### config.mk
export PLATFORM = asap7
export DESIGN_NAME = reaction_time_keeper
export DESIGN_NICKNAME = d
export VERILOG_FILES = /design/src/rtl/reaction_time_keeper_pkg.sv /design/src/rtl/reaction_time_keeper_bcd_digit_counter.sv /design/src/rtl/reaction_time_keeper.sv
export SDC_FILE = /design/constraint.sdc
export NUM_CORES = 1
export LEC_CHECK = 0
export BUFFER_PORTS_ARGS = -buffer_cell BUFx2_ASAP7_75t_R
export CORE_UTILIZATION = 40
export CORNER = BC
export DETAILED_ROUTE_END_ITERATION = 10
export GPL_TIMING_DRIVEN = 0
export PLACE_DENSITY_LB_ADDON = 0.1
export RECOVER_POWER = 50
export SLEW_MARGIN = 15
export SYNTH_ARGS = -nofsm -noshare
export SYNTH_HDL_FRONTEND = slang
export SYNTH_SLANG_ARGS = --single-unit
### constraint.sdc
# times in ps, capacitances in fF
create_clock -name clk -period 360 [get_ports clk]
set_clock_uncertainty 15 [all_clocks]
set_input_delay 90 -clock clk [delete_from_list [all_inputs] [get_ports clk]]
set_output_delay 90 -clock clk [all_outputs]
set_load 0.5 [all_outputs]
### src/rtl/reaction_time_keeper_pkg.sv
// Shared constants for the reaction timer and the display mux.
// FSM encoding, BCD limits and the best-time reset value live here.
package reaction_time_keeper_pkg;

    typedef enum logic [1:0] {
        ST_IDLE = 2'd0,
        ST_RUN  = 2'd1,
        ST_DONE = 2'd2
    } state_e;

    localparam logic [3:0]  BCD_MAX     = 4'd9;
    localparam logic [15:0] BCD_ALL_MAX = 16'h9999;
    localparam logic [15:0] HS_INIT_DEF = 16'h9999;

    // Most significant differing digit decides the order.
    function automatic logic bcd_lt(input logic [15:0] a,
                                    input logic [15:0] b);
        logic lt;
        logic decided;
        lt      = 1'b0;
        decided = 1'b0;
        for (int i = 3; i >= 0; i--) begin
            if (!decided && (a[4*i +: 4] != b[4*i +: 4])) begin
                lt      = a[4*i +: 4] < b[4*i +: 4];
                decided = 1'b1;
            end
        end
        return lt;
    endfunction

endpackage

### src/rtl/reaction_time_keeper_bcd_digit_counter.sv
// One decimal digit of the reaction count.
// Wraps 9->0 with carry out; sat freezes the digit.
module bcd_digit_counter
    import reaction_time_keeper_pkg::*;
(
    input  logic       clk,
    input  logic       rst,
    input  logic       clr,
    input  logic       inc,
    input  logic       sat,
    output logic [3:0] digit,
    output logic       carry
);

    logic [3:0] digit_q;
    logic [3:0] digit_d;

    always_comb begin
        digit_d = digit_q;
        if (clr) begin
            digit_d = 4'd0;
        end else if (inc && !sat) begin
            digit_d = (digit_q >= BCD_MAX) ? 4'd0 : digit_q + 4'd1;
        end
    end

    always_ff @(posedge clk) begin
        if (rst) begin
            digit_q <= 4'd0;
        end else begin
            digit_q <= digit_d;
        end
    end

    assign digit = digit_q;
    assign carry = inc && (digit_q == BCD_MAX);

endmodule

### src/rtl/reaction_time_keeper.sv
// Reaction timer: 4-digit BCD tick counter with a best-time register.
// Feeds current and best digits to the 7-segment display mux.
module reaction_time_keeper
    import reaction_time_keeper_pkg::*;
#(
    parameter logic [15:0] HS_INIT  = HS_INIT_DEF,
    parameter bit          SATURATE = 1'b1
) (
    input  logic       clk,
    input  logic       rst,
    input  logic       tick,
    input  logic       start,
    input  logic       stop,
    input  logic       clear_hs,
    output logic [3:0] BCD3,
    output logic [3:0] BCD2,
    output logic [3:0] BCD1,
    output logic [3:0] BCD0,
    output logic [3:0] HS3,
    output logic [3:0] HS2,
    output logic [3:0] HS1,
    output logic [3:0] HS0,
    output logic       running,
    output logic       new_record,
    output logic       ovf
);

    state_e      state_q, state_d;
    logic [15:0] count;
    logic [15:0] hs_q, hs_d;
    logic        ovf_q, ovf_d;
    logic        running_q;
    logic        nrec_q;
    logic        clr, inc0, rec, sat;
    logic [3:0]  inc;
    logic [3:0]  carry;

    always_comb begin
        state_d = state_q;
        clr     = 1'b0;
        inc0    = 1'b0;
        rec     = 1'b0;
        unique case (state_q)
            ST_RUN: begin
                if (stop) begin
                    state_d = ST_DONE;
                    rec     = !ovf_q && bcd_lt(count, hs_q);
                end else if (start) begin
                    clr = 1'b1;
                end else begin
                    inc0 = tick;
                end
            end
            ST_IDLE, ST_DONE: begin
                if (start) begin
                    state_d = ST_RUN;
                    clr     = 1'b1;
                end
            end
            default: state_d = ST_IDLE;
        endcase
    end

    // Whole counter freezes at 9999 when saturating; otherwise it wraps.
    assign sat = SATURATE && (count == BCD_ALL_MAX);

    // carry[3] fires exactly on a tick taken at 9999.
    always_comb begin
        ovf_d = clr ? 1'b0 : (ovf_q || carry[3]);
        hs_d  = hs_q;
        if (rec) begin
            hs_d = count;
        end else if (clear_hs) begin
            hs_d = HS_INIT;
        end
    end

    assign inc = {carry[2:0], inc0};

    for (genvar g = 0; g < 4; g++) begin : g_dig
        bcd_digit_counter u_dig (
            .clk   (clk),
            .rst   (rst),
            .clr   (clr),
            .inc   (inc[g]),
            .sat   (sat),
            .digit (count[4*g +: 4]),
            .carry (carry[g])
        );
    end

    always_ff @(posedge clk) begin
        if (rst) begin
            state_q   <= ST_IDLE;
            hs_q      <= HS_INIT;
            ovf_q     <= 1'b0;
            running_q <= 1'b0;
            nrec_q    <= 1'b0;
        end else begin
            state_q   <= state_d;
            hs_q      <= hs_d;
            ovf_q     <= ovf_d;
            running_q <= (state_d == ST_RUN);
            nrec_q    <= rec;
        end
    end

    assign {BCD3, BCD2, BCD1, BCD0} = count;
    assign {HS3, HS2, HS1, HS0}     = hs_q;
    assign running    = running_q;
    assign new_record = nrec_q;
    assign ovf        = ovf_q;

endmodule

==> flow_metrics.env, run 1 <==
export IMPL_status="completed"
export IMPL_synth_ff_latch_count=36
export IMPL_synthCells=285
export IMPL_startpoint_type="primary input"
export IMPL_async_flop_share_pct=0
export IMPL_dr_pass1_iters=3
export IMPL_yosysMostFrequentCell="DFFHQNx1"
export IMPL_fin_crit_ps=255
export IMPL_finalNetCount=338
export IMPL_holdWs_ps=22.7
export IMPL_critPathRequiredTime_ps=376
export IMPL_yosys_warnings=1
export IMPL_synth_area_leaders="DFFHQNx1 (30%), AND3x1 (6.6%), NOR2x1 (6.3%)"
export IMPL_cts_tree="done"
export IMPL_antenna_left=0
export IMPL_r2r_cells=9
export IMPL_insertedDiodeCount=0
export IMPL_wl_per_cell_microns=1.86
export IMPL_drc=0
export IMPL_hold_class="flip-flop to flip-flop"
export IMPL_finalSetupViolCount=0
export IMPL_first_iter_violations=82
export IMPL_yosys_area_top_type_share_pct=30.4
export IMPL_slew_headroom_pct=80.9
export IMPL_holdBufCountCts=0
export IMPL_fp_dieW_microns=11.3
export IMPL_cts_htree_levels=2
export IMPL_cts_root_buf="BUFx2"
export IMPL_synth_main_ff_cell="DFFHQNx1"
export IMPL_drive_above_1_share_pct=44.3
export IMPL_io_buffers=40
export IMPL_path_clk_slew_ps=25
export IMPL_post_cts_resized=0
export IMPL_grt_first_pass_wirelength_microns=1180
export IMPL_p_leak_nw=27.5
export IMPL_area_delta_synth_final_pct=14.2
export IMPL_finalHoldViolCount=0
export IMPL_dp_hpwl_microns=558
export IMPL_grt_pass1_vias=2385
export IMPL_start_util_pct=40.7
export IMPL_dpl_cell_area_sq_um=39.4
export IMPL_synth_nets=291
export IMPL_slew_violations=0
export IMPL_worstSetupEndpointType="flip-flop"
export IMPL_maxCapViolCount=0
export IMPL_die_area_sq_um=127
export IMPL_place_congestion=0.546
export IMPL_irDropWorstVdd_mv=1.83
export IMPL_worstMarginPinSlew_ps=61.3
export IMPL_drt_wl_total_microns=745
export IMPL_n_fill_cell=481
export IMPL_cts_setup_buffers=0
export IMPL_powerDensity_nw_per_um2=6700
export IMPL_yosys_area_top_type="DFFHQNx1"
export IMPL_yosysSeqAreaShare_pct=30.4
export IMPL_fin_area_sq_um=39.4
export IMPL_p_total_uw=264
export IMPL_synth_area_sq_um=34.5
export IMPL_multi_input_area_sq_um=19.4
export IMPL_arrival_ps=272
export IMPL_dieHeight_microns=11.3
export IMPL_vias_per_cell=6.32
export IMPL_min_period_over_period_pct=70.9
export IMPL_max_freq_mhz=3920
export IMPL_grt_usage_pct=7.53
export IMPL_regArea_sq_um=10.5
export IMPL_hold_path_depth=1
export IMPL_crit_type="primary input to flip-flop"
export IMPL_cts_buffers=5
export IMPL_fin_setup_tns_ps=0
export IMPL_grt_max_degree=11
export IMPL_netlist_top_cells_count="DFFHQNx1 (36), INVx1 (29), AND3x1 (26)"
export IMPL_gr_total_overflow=0
export IMPL_rsz0062_at_grt="false"
export IMPL_cts_sinks=36
export IMPL_syn_avg_cell_area_sq_um=0.121
export IMPL_synth_distinct_cells=46
export IMPL_rows=34
export IMPL_core_area_sq_um=84.8
export IMPL_clkLatencyLatePin_ps=39
export IMPL_ioPinCount=41
export IMPL_cts_buffer_depth=2
export IMPL_vias=2529
export IMPL_finish_utilization_pct=46.5
export IMPL_critPathMaxFanout=8
==> final timing paths <==
| kind | from | to | slack, ps |
|---|---|---|---|
| max | start | g_dig[1].u_dig.digit[2]$_SDFFE_PP0P_ | 105 |
| min | ovf$_SDFF_PP0_ | ovf$_SDFF_PP0_ | 23 |
| max reg2reg | g_dig[1].u_dig.digit[0]$_SDFFE_PP0P_ | hs_q[12]$_SDFFE_PP1P_ | 106 |
| min reg2reg | ovf$_SDFF_PP0_ | ovf$_SDFF_PP0_ | 23 |
==> placed cells by master (no fill, tap or decap), drive strengths merged <==
| cell type | Yosys | final |
|---|---|---|
| OR5 | 2 | 2 |
| AO211 | 1 | 1 |
| AO22 | 2 | 2 |
| OAI21 | 1 | 1 |
| AOI211 | 1 | 1 |
| BUF | 20 | 67 |
| XOR2 | 1 | 1 |
| AND5 | 2 | 2 |
| OA211 | 13 | 13 |
| OR3 | 11 | 11 |
| OR2 | 1 | 1 |
| MAJ | 1 | 1 |
| XNOR2 | 10 | 10 |
| OA21 | 15 | 15 |
| AOI21 | 7 | 7 |
| INV | 43 | 43 |
| AO222 | 1 | 1 |
| AOI22 | 1 | 1 |
| AND2 | 16 | 16 |
| AO32 | 2 | 2 |
| OAI22 | 1 | 1 |
| AO221 | 1 | 1 |
| NOR2 | 27 | 27 |
| OR4 | 7 | 7 |
| AND4 | 5 | 5 |
| AND3 | 27 | 27 |
| AO21 | 15 | 15 |
| OA222 | 1 | 1 |
| NAND2 | 14 | 14 |
| DFFHQN | 36 | 36 |
==> sequential cells by signal, indices dropped and copies added (netlist names) <==
register and count:
g_dig.u_dig.digit 16, hs_q 16, state_q 2, new_record 1, ovf 1
==> kinds of logic (layout without fill, tap and decap cells) <==
kind of cell | Yosys count | after routing | synth area share (%)
and+or+nand+nor | 112 | 112 | 30.3
buffers and inverters | 63 | 110 | 13.4
AOI/OAI and AO/OA | 62 | 62 | 20.3
DFF | 36 | 36 | 30.4
xor gates and xnor gates | 11 | 11 | 5.20
adders and majority gates | 1 | 1 | 0.380
==> where the power goes <==
group	internal [mW]	switching (mW)
logic	0.0111	0.0141
clock network	0.0321	0.0515
registers	0.152	0.00269
total	0.196	0.0683
==> metal layers <==
layer | wire (microns) | vias to the layer above | global-route usage [%]
M2 | 319 | 1349 | 17.9
M3 | 354 | 102 | 14.4
M1 | - | 1049 | -
M7 | 0 | - | 0
M6 | 0 | 0 | 0
M5 | 22 | 0 | 1.94
M4 | 48 | 29 | 2.49
==> critical path, cell delays in order <==
cell and delay (ps):
BUFx2 16, OR5x1 45, AOI21x1 34, NAND2x1 23, OR3x2 31, NOR2x1 10, OA211x2 20
==> metrics by stage <==
step           std cells  setup WS (ps)
3_3_place_gp         393           60.8
6_report             400            105
4_1_cts              400            107
3_5_place_dp         393           59.5
2_1_floorplan        285           88.0
5_1_grt              400           98.5
==> final cells by class <==
type,instances,share of cell area [%]
Clock buffer,7,1.52
Tap cell,68,5.03
Inverter,43,5.66
Timing Repair Buffer,40,7.40
Multi-Input combinational cell,186,49.2
Sequential cell,36,26.6
Buffer,20,4.59
No activity file was read; power rests on OpenSTA's default activity.
==> inputs of run 2 (changes only) <==
- ABC_AREA: not set -> 1
- clock period: 360 -> 250 ps (I/O delays scaled with it)
==> run 2 against run 1 <==
  * Wire length is 14% higher
  * Global-route usage is 0.84 points lower
  * Sequential cell count stayed put
  * Final cell count is 24% higher
  * Sequential share of layout area is 6.0 points lower
  * Worst setup slack worse by 95 ps
  * Sequential power is 45% higher
  * Synthesized cell count is 30% higher
  * Non-clock buffer count is 1 higher
  * Clock-buffer cell count stayed put
  * Largest power group unchanged
==> flow_metrics.env, run 2 <==
export IMPL_yosys_area_top_type_share_pct=23.1
export IMPL_vias=2924
export IMPL_startpoint_type="flip-flop"
export IMPL_n_fill_cell=636
export IMPL_holdWs_ps=33.4
export IMPL_yosys_warnings=1
export IMPL_path_buf_inv=4
export IMPL_fp_dieW_microns=12.7
export IMPL_worstSetupEndpointType="flip-flop"
export IMPL_status="completed"
export IMPL_cts_sinks=36
export IMPL_synth_area_leaders="DFFHQNx1 (23%), NOR2x1 (10%), NAND2x1 (7.7%)"
export IMPL_grt_max_degree=11
export IMPL_slew_headroom_pct=77.4
export IMPL_critPathMaxFanout=10
export IMPL_synth_area_sq_um=45.5
export IMPL_area_delta_synth_final_pct=12.2
export IMPL_rows=39
export IMPL_cts_htree_levels=2
export IMPL_place_congestion=0.535
export IMPL_grt_usage_pct=6.69
export IMPL_cts_buffer_depth=2
export IMPL_async_flop_share_pct=0
export IMPL_vias_per_cell=5.92
export IMPL_dieHeight_microns=12.7
export IMPL_powerDensity_nw_per_um2=8200
export IMPL_syn_avg_cell_area_sq_um=0.123
export IMPL_clkLatencyLatePin_ps=40
export IMPL_wl_per_cell_microns=1.72
export IMPL_start_util_pct=40.8
export IMPL_gr_total_overflow=0
export IMPL_slowest_stage="DFFHQNx1"
export IMPL_synth_ff_latch_count=36
export IMPL_antenna_left=0
export IMPL_yosysSeqAreaShare_pct=23.1
export IMPL_crit_chain="XOR2x1 > NOR2x2 > INVx2 > NOR2x2 > NOR2x2 > INVx2 > OAI21x1 > AOI21x1 > BUFx6f > BUFx12f > NAND3x1 > NAND2x2"
export IMPL_mostFrequentLayoutCell="BUFx2"
export IMPL_cts_buffers=5
export IMPL_cp_top_family="flip-flops"
export IMPL_drive_above_1_share_pct=38.7
export IMPL_arrival_ps=258
export IMPL_hold_class="primary input to flip-flop"
export IMPL_dp_hpwl_microns=665
export IMPL_finalSetupViolCount=0
export IMPL_finalHoldViolCount=0
export IMPL_yosys_area_top_type="DFFHQNx1"
export IMPL_core_area_sq_um=111
export IMPL_fin_crit_ps=241
export IMPL_grt_pass1_vias=2825
export IMPL_yosysMostFrequentCell="NOR2x1"
export IMPL_cts_root_buf="BUFx2"
export IMPL_multi_input_area_sq_um=29.1
export IMPL_grt_first_pass_wirelength_microns=1370
export IMPL_fin_setup_tns_ps=0
export IMPL_synth_distinct_cells=38
export IMPL_synthCells=371
export IMPL_maxCapViolCount=0
export IMPL_dr_pass1_iters=2
export IMPL_io_buffers=38
export IMPL_critPathRequiredTime_ps=267
export IMPL_finalNetCount=422
export IMPL_cp_common_cell="NOR2x2"
export IMPL_insertedDiodeCount=0
export IMPL_crit_type="flip-flop to flip-flop"
export IMPL_cts_setup_buffers=0
export IMPL_synth_main_ff_cell="DFFHQNx1"
export IMPL_worstMarginPinSlew_ps=72.3
export IMPL_r2r_start="hs_q[11]$_SDFFE_PP1P_"
export IMPL_netlist_top_cells_count="NOR2x1 (52), NAND2x1 (40), DFFHQNx1 (36)"
export IMPL_regArea_sq_um=10.5
export IMPL_rrSetupSlack_ps=9
export IMPL_slowest_delay_ps=57
export IMPL_ioPinCount=41
export IMPL_drt_wl_total_microns=851
export IMPL_irDropWorstVdd_mv=3.03
export IMPL_first_iter_violations=59
export IMPL_slew_violations=0
export IMPL_min_period_over_period_pct=96.3
export IMPL_synth_nets=377
export IMPL_mostFrequentLayoutCells="BUFx2 (53), NOR2x1 (52), NAND2x1 (40)"
export IMPL_die_area_sq_um=160
export IMPL_cts_tree="done"
export IMPL_hp_start="clear_hs"
export IMPL_path_clk_slew_ps=26
export IMPL_p_leak_nw=35.5
export IMPL_startpoint="hs_q[11]$_SDFFE_PP1P_"
export IMPL_rsz0062_at_grt="false"
export IMPL_drc=0
export IMPL_max_freq_mhz=4150
run 2: changes by cell type after synthesis, sizes merged, moves of 7 or more:
cell,delta
NAND2,+37
NOR2,+35
NAND3,+19
NOR3,+18
AND3,-15
OA211,-13
INV,+12
OR3,-11
OAI21,+8
XOR2,+8
AOI21,+7
run 2: layer usage:
layer / wire (microns) / GRT usage, % / up-vias
M7: 0 / 0 / -
M6: 0 / 0 / 0
M5: 19 / 1.85 / 0
M4: 43 / 2.26 / 24
M3: 414 / 13.0 / 72
M2: 373 / 15.6 / 1584
M1: - / - / 1244
run 2: cell type report:
type	instances	area share (%)
plain buffers	23	5.23
clock buffers	7	1.32
inverters	55	5.80
multi-input cells	257	57.1
flip-flops and latches	36	20.6
well taps	78	4.46
repair buffers	38	5.43
run 2: timing repair:
item | CTS | global route
hold buffers | 0 | 0
endpoints found under the setup margin | 0 | 10
resized for setup | 0 | 1
run 2: logic make-up (layout without fill, tap and decap cells):
kind of cell             count (synthesis)  in the layout  share of synthesized area, %
AND/OR/NAND/NOR                        183            183                          44.7
buffers and inverters                   78            123                          12.8
AO/OA/AOI/OAI                           59             59                          14.1
flip-flops                              36             36                          23.1
XOR/XNOR                                13             13                          4.65
adder cells (fa/ha/maj)                  2              2                         0.577
run 2: worst register-to-register path, delay by kind of cell (launching register included):
kind	cells	stage delay (ps)
AND/OR/NAND/NOR	5	60
flip-flops	1	57
buffers and inverters	4	54
XOR/XNOR	1	29
AO/OA/AOI/OAI	2	20
run 2: final timing paths:
check,endpoint,cells after the start
max reg2reg,hs_q[9]$_SDFFE_PP0P_,12
min reg2reg,ovf$_SDFF_PP0_,2
min,hs_q[15]$_SDFFE_PP1P_,3
max,hs_q[9]$_SDFFE_PP0P_,12
run 2: stage by stage:
step	power [mW]	util, %	setup slack (ps)	area, sq um	std cells
after global routing	0.432	45.7	0.722	51.0	494
after global placement	0.293	45.3	-16.9	50.5	487
after detailed placement	0.293	45.3	-18.3	50.5	487
after CTS	0.423	45.9	8.41	51.2	494
after floorplan	0.282	-	18.7	45.5	371
final	0.418	45.7	9.30	51.0	494
run 2: report_power, final:
group          internal, mW  switching [mW]
Sequential            0.220         0.00432
Clock                0.0591          0.0759
Combinational        0.0227          0.0366
